--- src/rtl/seg7_pkg.sv ---
// Shared constants for the 7-segment scan driver: BCD digit width and
// active-high segment patterns, bit order {g,f,e,d,c,b,a}.
package seg7_pkg;

  localparam int unsigned BCD_W = 4;

  localparam logic [6:0] SEG_0    = 7'h3F;
  localparam logic [6:0] SEG_1    = 7'h06;
  localparam logic [6:0] SEG_2    = 7'h5B;
  localparam logic [6:0] SEG_3    = 7'h4F;
  localparam logic [6:0] SEG_4    = 7'h66;
  localparam logic [6:0] SEG_5    = 7'h6D;
  localparam logic [6:0] SEG_6    = 7'h7D;
  localparam logic [6:0] SEG_7    = 7'h07;
  localparam logic [6:0] SEG_8    = 7'h7F;
  localparam logic [6:0] SEG_9    = 7'h6F;
  localparam logic [6:0] SEG_DASH = 7'h40;
  localparam logic [6:0] SEG_OFF  = 7'h00;

endpackage

--- src/rtl/bcd_to_seg7.sv ---
// Combinational BCD to 7-segment decoder, active-high output.
// Codes 10..15 are not decimal digits and show a dash.
module bcd_to_seg7
  import seg7_pkg::*;
(
  input  logic [BCD_W-1:0] bcd,
  output logic [6:0]       seg
);

  // Pattern lookup for one digit
  always_comb begin
    seg = SEG_DASH;
    case (bcd)
      4'd0:    seg = SEG_0;
      4'd1:    seg = SEG_1;
      4'd2:    seg = SEG_2;
      4'd3:    seg = SEG_3;
      4'd4:    seg = SEG_4;
      4'd5:    seg = SEG_5;
      4'd6:    seg = SEG_6;
      4'd7:    seg = SEG_7;
      4'd8:    seg = SEG_8;
      4'd9:    seg = SEG_9;
      default: seg = SEG_DASH;
    endcase
  end

endmodule

--- src/rtl/seg7_scan_driver.sv ---
// Time-multiplexed driver for a common-segment 7-segment display.
// New digit values are staged in a pending register and only copied to the
// displayed register at a frame boundary, so a scan never shows mixed data.
// Build option: define SEG7_LZB_EN for leading-zero blanking of digits >= 1.
module seg7_scan_driver
  import seg7_pkg::*;
#(
  parameter int unsigned NUM_DIGITS = 4,
  parameter int unsigned SCAN_DIV   = 50000,
  parameter bit          ACTIVE_LOW = 1'b1
) (
  input  logic                        clk,
  input  logic                        reset,
  input  logic [NUM_DIGITS*BCD_W-1:0] bcd_in,
  input  logic                        bcd_valid,
  output logic [6:0]                  seg,
  output logic [NUM_DIGITS-1:0]       an,
  output logic                        frame_tick
);

  localparam int unsigned PW = (SCAN_DIV > 1) ? $clog2(SCAN_DIV) : 1;
  localparam int unsigned IW = (NUM_DIGITS > 1) ? $clog2(NUM_DIGITS) : 1;
  localparam int unsigned DW = NUM_DIGITS * BCD_W;

  logic [PW-1:0]         presc;
  logic [IW-1:0]         idx;
  logic [DW-1:0]         pending;
  logic [DW-1:0]         disp;
  logic                  pend;
  logic                  tick;
  logic                  frame_end;
  logic [BCD_W-1:0]      cur_digit;
  logic [6:0]            seg_act;
  logic [NUM_DIGITS-1:0] lit;
  logic [NUM_DIGITS-1:0] an_act;

  assign tick      = (presc == PW'(SCAN_DIV - 1));
  assign frame_end = tick && (idx == IW'(NUM_DIGITS - 1));

  // Prescaler and digit index
  always_ff @(posedge clk or posedge reset) begin
    if (reset) begin
      presc <= '0;
      idx   <= '0;
    end else if (tick) begin
      presc <= '0;
      if (idx == IW'(NUM_DIGITS - 1)) idx <= '0;
      else                            idx <= idx + IW'(1);
    end else begin
      presc <= presc + PW'(1);
    end
  end

  // Pending/displayed data; a load coinciding with the boundary skips the
  // pending stage so it is shown in the very next frame
  always_ff @(posedge clk or posedge reset) begin
    if (reset) begin
      pending <= '0;
      disp    <= '0;
      pend    <= 1'b0;
    end else if (frame_end) begin
      if (bcd_valid)  disp <= bcd_in;
      else if (pend)  disp <= pending;
      pend <= 1'b0;
    end else if (bcd_valid) begin
      pending <= bcd_in;
      pend    <= 1'b1;
    end
  end

  // Select the digit currently being scanned
  always_comb begin
    cur_digit = '0;
    for (int unsigned k = 0; k < NUM_DIGITS; k++) begin
      if (idx == IW'(k)) cur_digit = disp[k*BCD_W +: BCD_W];
    end
  end

  bcd_to_seg7 u_dec (
    .bcd (cur_digit),
    .seg (seg_act)
  );

`ifdef SEG7_LZB_EN
  // A digit stays lit if it or any more significant digit is non-zero;
  // digit 0 is always lit
  always_comb begin
    logic higher_nz;
    higher_nz = 1'b0;
    lit       = '0;
    for (int unsigned j = 0; j < NUM_DIGITS; j++) begin
      higher_nz |= |disp[(NUM_DIGITS-1-j)*BCD_W +: BCD_W];
      lit[NUM_DIGITS-1-j] = higher_nz || (j == NUM_DIGITS - 1);
    end
  end
`else
  // Every digit is enabled in its slot
  always_comb begin
    lit = '1;
  end
`endif

  // One-hot enable for the scanned digit, gated by blanking
  always_comb begin
    an_act = '0;
    for (int unsigned k = 0; k < NUM_DIGITS; k++) begin
      an_act[k] = (idx == IW'(k)) && lit[k];
    end
  end

  // Registered, polarity-adjusted outputs and frame pulse
  always_ff @(posedge clk or posedge reset) begin
    if (reset) begin
      seg        <= {7{ACTIVE_LOW}} ^ SEG_OFF;
      an         <= {NUM_DIGITS{ACTIVE_LOW}};
      frame_tick <= 1'b0;
    end else begin
      seg        <= {7{ACTIVE_LOW}} ^ seg_act;
      an         <= {NUM_DIGITS{ACTIVE_LOW}} ^ an_act;
      frame_tick <= frame_end;
    end
  end

endmodule

--- config.mk ---
export PLATFORM = ihp-sg13g2
export DESIGN_NAME = seg7_scan_driver
export DESIGN_NICKNAME = d
export VERILOG_FILES = /design/src/rtl/seg7_pkg.sv /design/src/rtl/bcd_to_seg7.sv /design/src/rtl/seg7_scan_driver.sv
export SDC_FILE = /design/constraint.sdc
export NUM_CORES = 1
export LEC_CHECK = 0
export ABC_CLOCK_PERIOD_IN_PS = 4000
export CELL_PAD_IN_SITES_DETAIL_PLACEMENT = 0
export CELL_PAD_IN_SITES_GLOBAL_PLACEMENT = 1
export CORE_UTILIZATION = 54
export DETAILED_ROUTE_END_ITERATION = 8
export DONT_BUFFER_PORTS = 1
export MAX_ROUTING_LAYER = Metal4
export PLACE_DENSITY = 0.94
export SLEW_MARGIN = 5
export SYNTH_ARGS = -nofsm -noshare
export SYNTH_HDL_FRONTEND = slang
export SYNTH_SLANG_ARGS = --single-unit
--- constraint.sdc ---
create_clock -name clk -period 4 [get_ports clk]
set_input_delay 0 -clock clk [delete_from_list [all_inputs] [get_ports clk]]
set_output_delay 0 -clock clk [all_outputs]
set_load 0.01 [all_outputs]
==> metrics.txt <==
die area=approximately 0.018 mm²; CTS Sinks=63; register area share after synthesis=0.5975; Port Buf Inserts=0; PD cells=roughly 240 mW/mm²; clk buf depth=2; first-pass GRT wire length=12.58 mm; n_taps=0; cts repair resizes=0; Std-Cell Rows=25; grt total ovfl=0; Synth top cells by count=dfrbpq_1, nand2_1, nor2b_1, o21ai_1, inv_1; WP buf/inv=1; cts bufs inserted=17; vias in the first global route=1963; worst-path fanout max=6; Mapped Cells=258; CTS Root Cell=buf_4; CTS Hold Bufs=22; Final setup viols=0; kind of end point of the critical path=flip-flop; max cap viols=0; Slowest-stage cell, CP=dlygate4sd3_1; area grow syn2layout=15.84%; Worst slew margin=0.8679; die width=132.8 µm; largest net degree at the start of global routing=34; clock-pin slew on the worst setup and hold paths=30 ps; initial core utilization=0.5610; detailed placer's ending HPWL=5.185 mm; critical path class=reg2reg; via count=1925; WL/cell=25.16 µm; later-pin clock latency in the skew report=330 ps; Synth Net Count=about 280; outcome=complete, but fails checks; synthesized area=between 0.005 and 0.006 mm²; die height=132.8 µm; max-fanout violation count=1; share of cells above drive strength 1=0.06452; RSZ-0062 raised after global routing=no; Slew Limit Fails=0; initial antenna violation count=0; vias per inst=~6.2; Fillers=roughly 420; H-Tree Depth=4; Leak=roughly 250 nW; IO Pins=31; Slew @ Worst Pin=331.2 ps; Synth Area per Inst=20.02 µm²; Hold WS=78.42 ps; Initial DRC Count=100; fmax=just over 500 MHz; Clock Skews=4.061 ps; setup TNS=0 ps; Hold Crit Class=in2reg; Period Utilization, post-route=0.4863; Inserted Diodes=0; CTS tree=built; Critical Path Max Stage Delay=380 ps; CP delay by family, top=simple AND/OR/NAND/NOR gates; leading area contributor after synthesis=dfrbpq_1; Post-synth top flop=dfrbpq_1; Area contributors post-synth=dfrbpq_1, mux2_1, nand2_1, a22oi_1, nor2b_1; failing checks=max-fanout violations; flops & latches, synth=63; nets=330; core box area=0.009208 mm²; # Post-CTS Setup Buffers=0; count leader, synth=dfrbpq_1; CP Cell Sequence=nand4_1 -> nor4_2 -> nand3_1 -> nand2_2 -> mux2_1 -> dlygate4sd3_1; GPL Wtd Cong=0.5865; final hold vios=0; 1st-pass router iterations=4; Critical Path AT=2160 ps; DRC=0; Final ANT Viol Nets=0; Critical Path Start Type=flip-flop; minimum clock period=1945 ps; GRT Util Overall=0.09216; Synth top area share=0.5975; final WL=a little under 8 mm; Netlist cell types=29; peak supply drop=between 1.5 and 2 mV; Req. time, crit path=between 4000 and 5000 ps; Yosys Warn Count=1
## kinds of logic after synthesis
| family | share of synthesized area |
|---|---|
| flops | 0.5975 |
| mux | 0.08571 |
| simple gates | 0.1465 |
| buf+inv | 0.04356 |
| xor+xnor | 0.04778 |
| compound gates | 0.07892 |
## state kept, by name (all words and copies together), names as in the netlist
name,cells
presc,16
seg,7
disp,16
pend,1
pending,16
an,4
frame_tick,1
idx,2
## worst register-to-register path: stages, from the launching register on
cell and delay [ps]:
dfrbpq_1 220, nand4_1 320, nor4_2 230, nand3_1 290
nand2_2 190, mux2_1 200, dlygate4sd3_1 380
## final timing paths
check	from	endpoint	slack, ps	depth (start not counted)
worst max register to register	presc[0]	pending[2]	2050	6
min in group asynchronous	reset	pending[13]	290	2
worst min register to register	disp[1]	disp[1]	280	2
worst min-delay path	bcd_valid	pending[5]	80	3
max in group asynchronous	reset	seg[0]	2870	6
worst max-delay path	presc[0]	pending[2]	2050	6
## metrics by stage
step / worst slack [ps] / cell area [µm²] / utilization / std cells / total power, mW
after global routing: 1916 / 5984 / 0.6499 / 310 / 1.470
after CTS: 2087 / 5948 / 0.6459 / 305 / 1.428
after detailed placement: 2216 / 5191 / 0.5637 / 265 / 0.9401
final: 2055 / 5984 / 0.6499 / 310 / 1.424
after global placement: 2301 / 5191 / 0.5637 / 265 / 0.9378
after floorplan: 2644 / 5166 / - / 258 / 0.9315
## power by group
part	switching, mW	internal [mW]
sequential	0.00905	0.870
clock	0.167	0.301
combinational	0.0349	0.0414
total	0.211	1.21
## routing by layer
metal   GRT usage  wire length (µm)  up-vias  share of wire
Metal5          -                 0        -              0
Metal4          0               152        0          0.019
Metal3    0.09588              3227       29           0.41
Metal2     0.1794              4419      857           0.57
Metal1          -                 -     1039              -
## placed cells by master (no fill, tap or decap), types with 3 or more instances in the layout
| cell | Yosys | layout |
|---|---|---|
| a22oi_1 | 17 | 17 |
| and2_1 | 5 | 5 |
| buf_1 | 11 | 26 |
| buf_8 | 1 | 16 |
| dfrbpq_1 | 63 | 63 |
| dlygate4sd3_1 | 0 | 22 |
| inv_1 | 18 | 19 |
| mux2_1 | 16 | 16 |
| mux4_1 | 4 | 4 |
| nand2_1 | 26 | 26 |
| nand2b_1 | 3 | 3 |
| nand3_1 | 4 | 4 |
| nand4_1 | 4 | 4 |
| nor2_1 | 12 | 12 |
| nor2b_1 | 20 | 20 |
| o21ai_1 | 20 | 20 |
| or2_1 | 4 | 4 |
| xnor2_1 | 10 | 10 |
| xor2_1 | 7 | 7 |
## cell type report
| type | instances | area (µm²) | share of cell area |
|---|---|---|---|
| Timing Repair Buffer | 48 | 547.9 | 0.09157 |
| Clock buffer | 17 | 391.9 | 0.06549 |
| Multi-Input combinational cell | 163 | 1854 | 0.3099 |
| Inverter | 18 | 97.98 | 0.01637 |
| Clock inverter | 1 | 5.443 | 0.0009096 |
| Sequential cell | 63 | 3086 | 0.5158 |
Power figures use the tool's default switching activity.
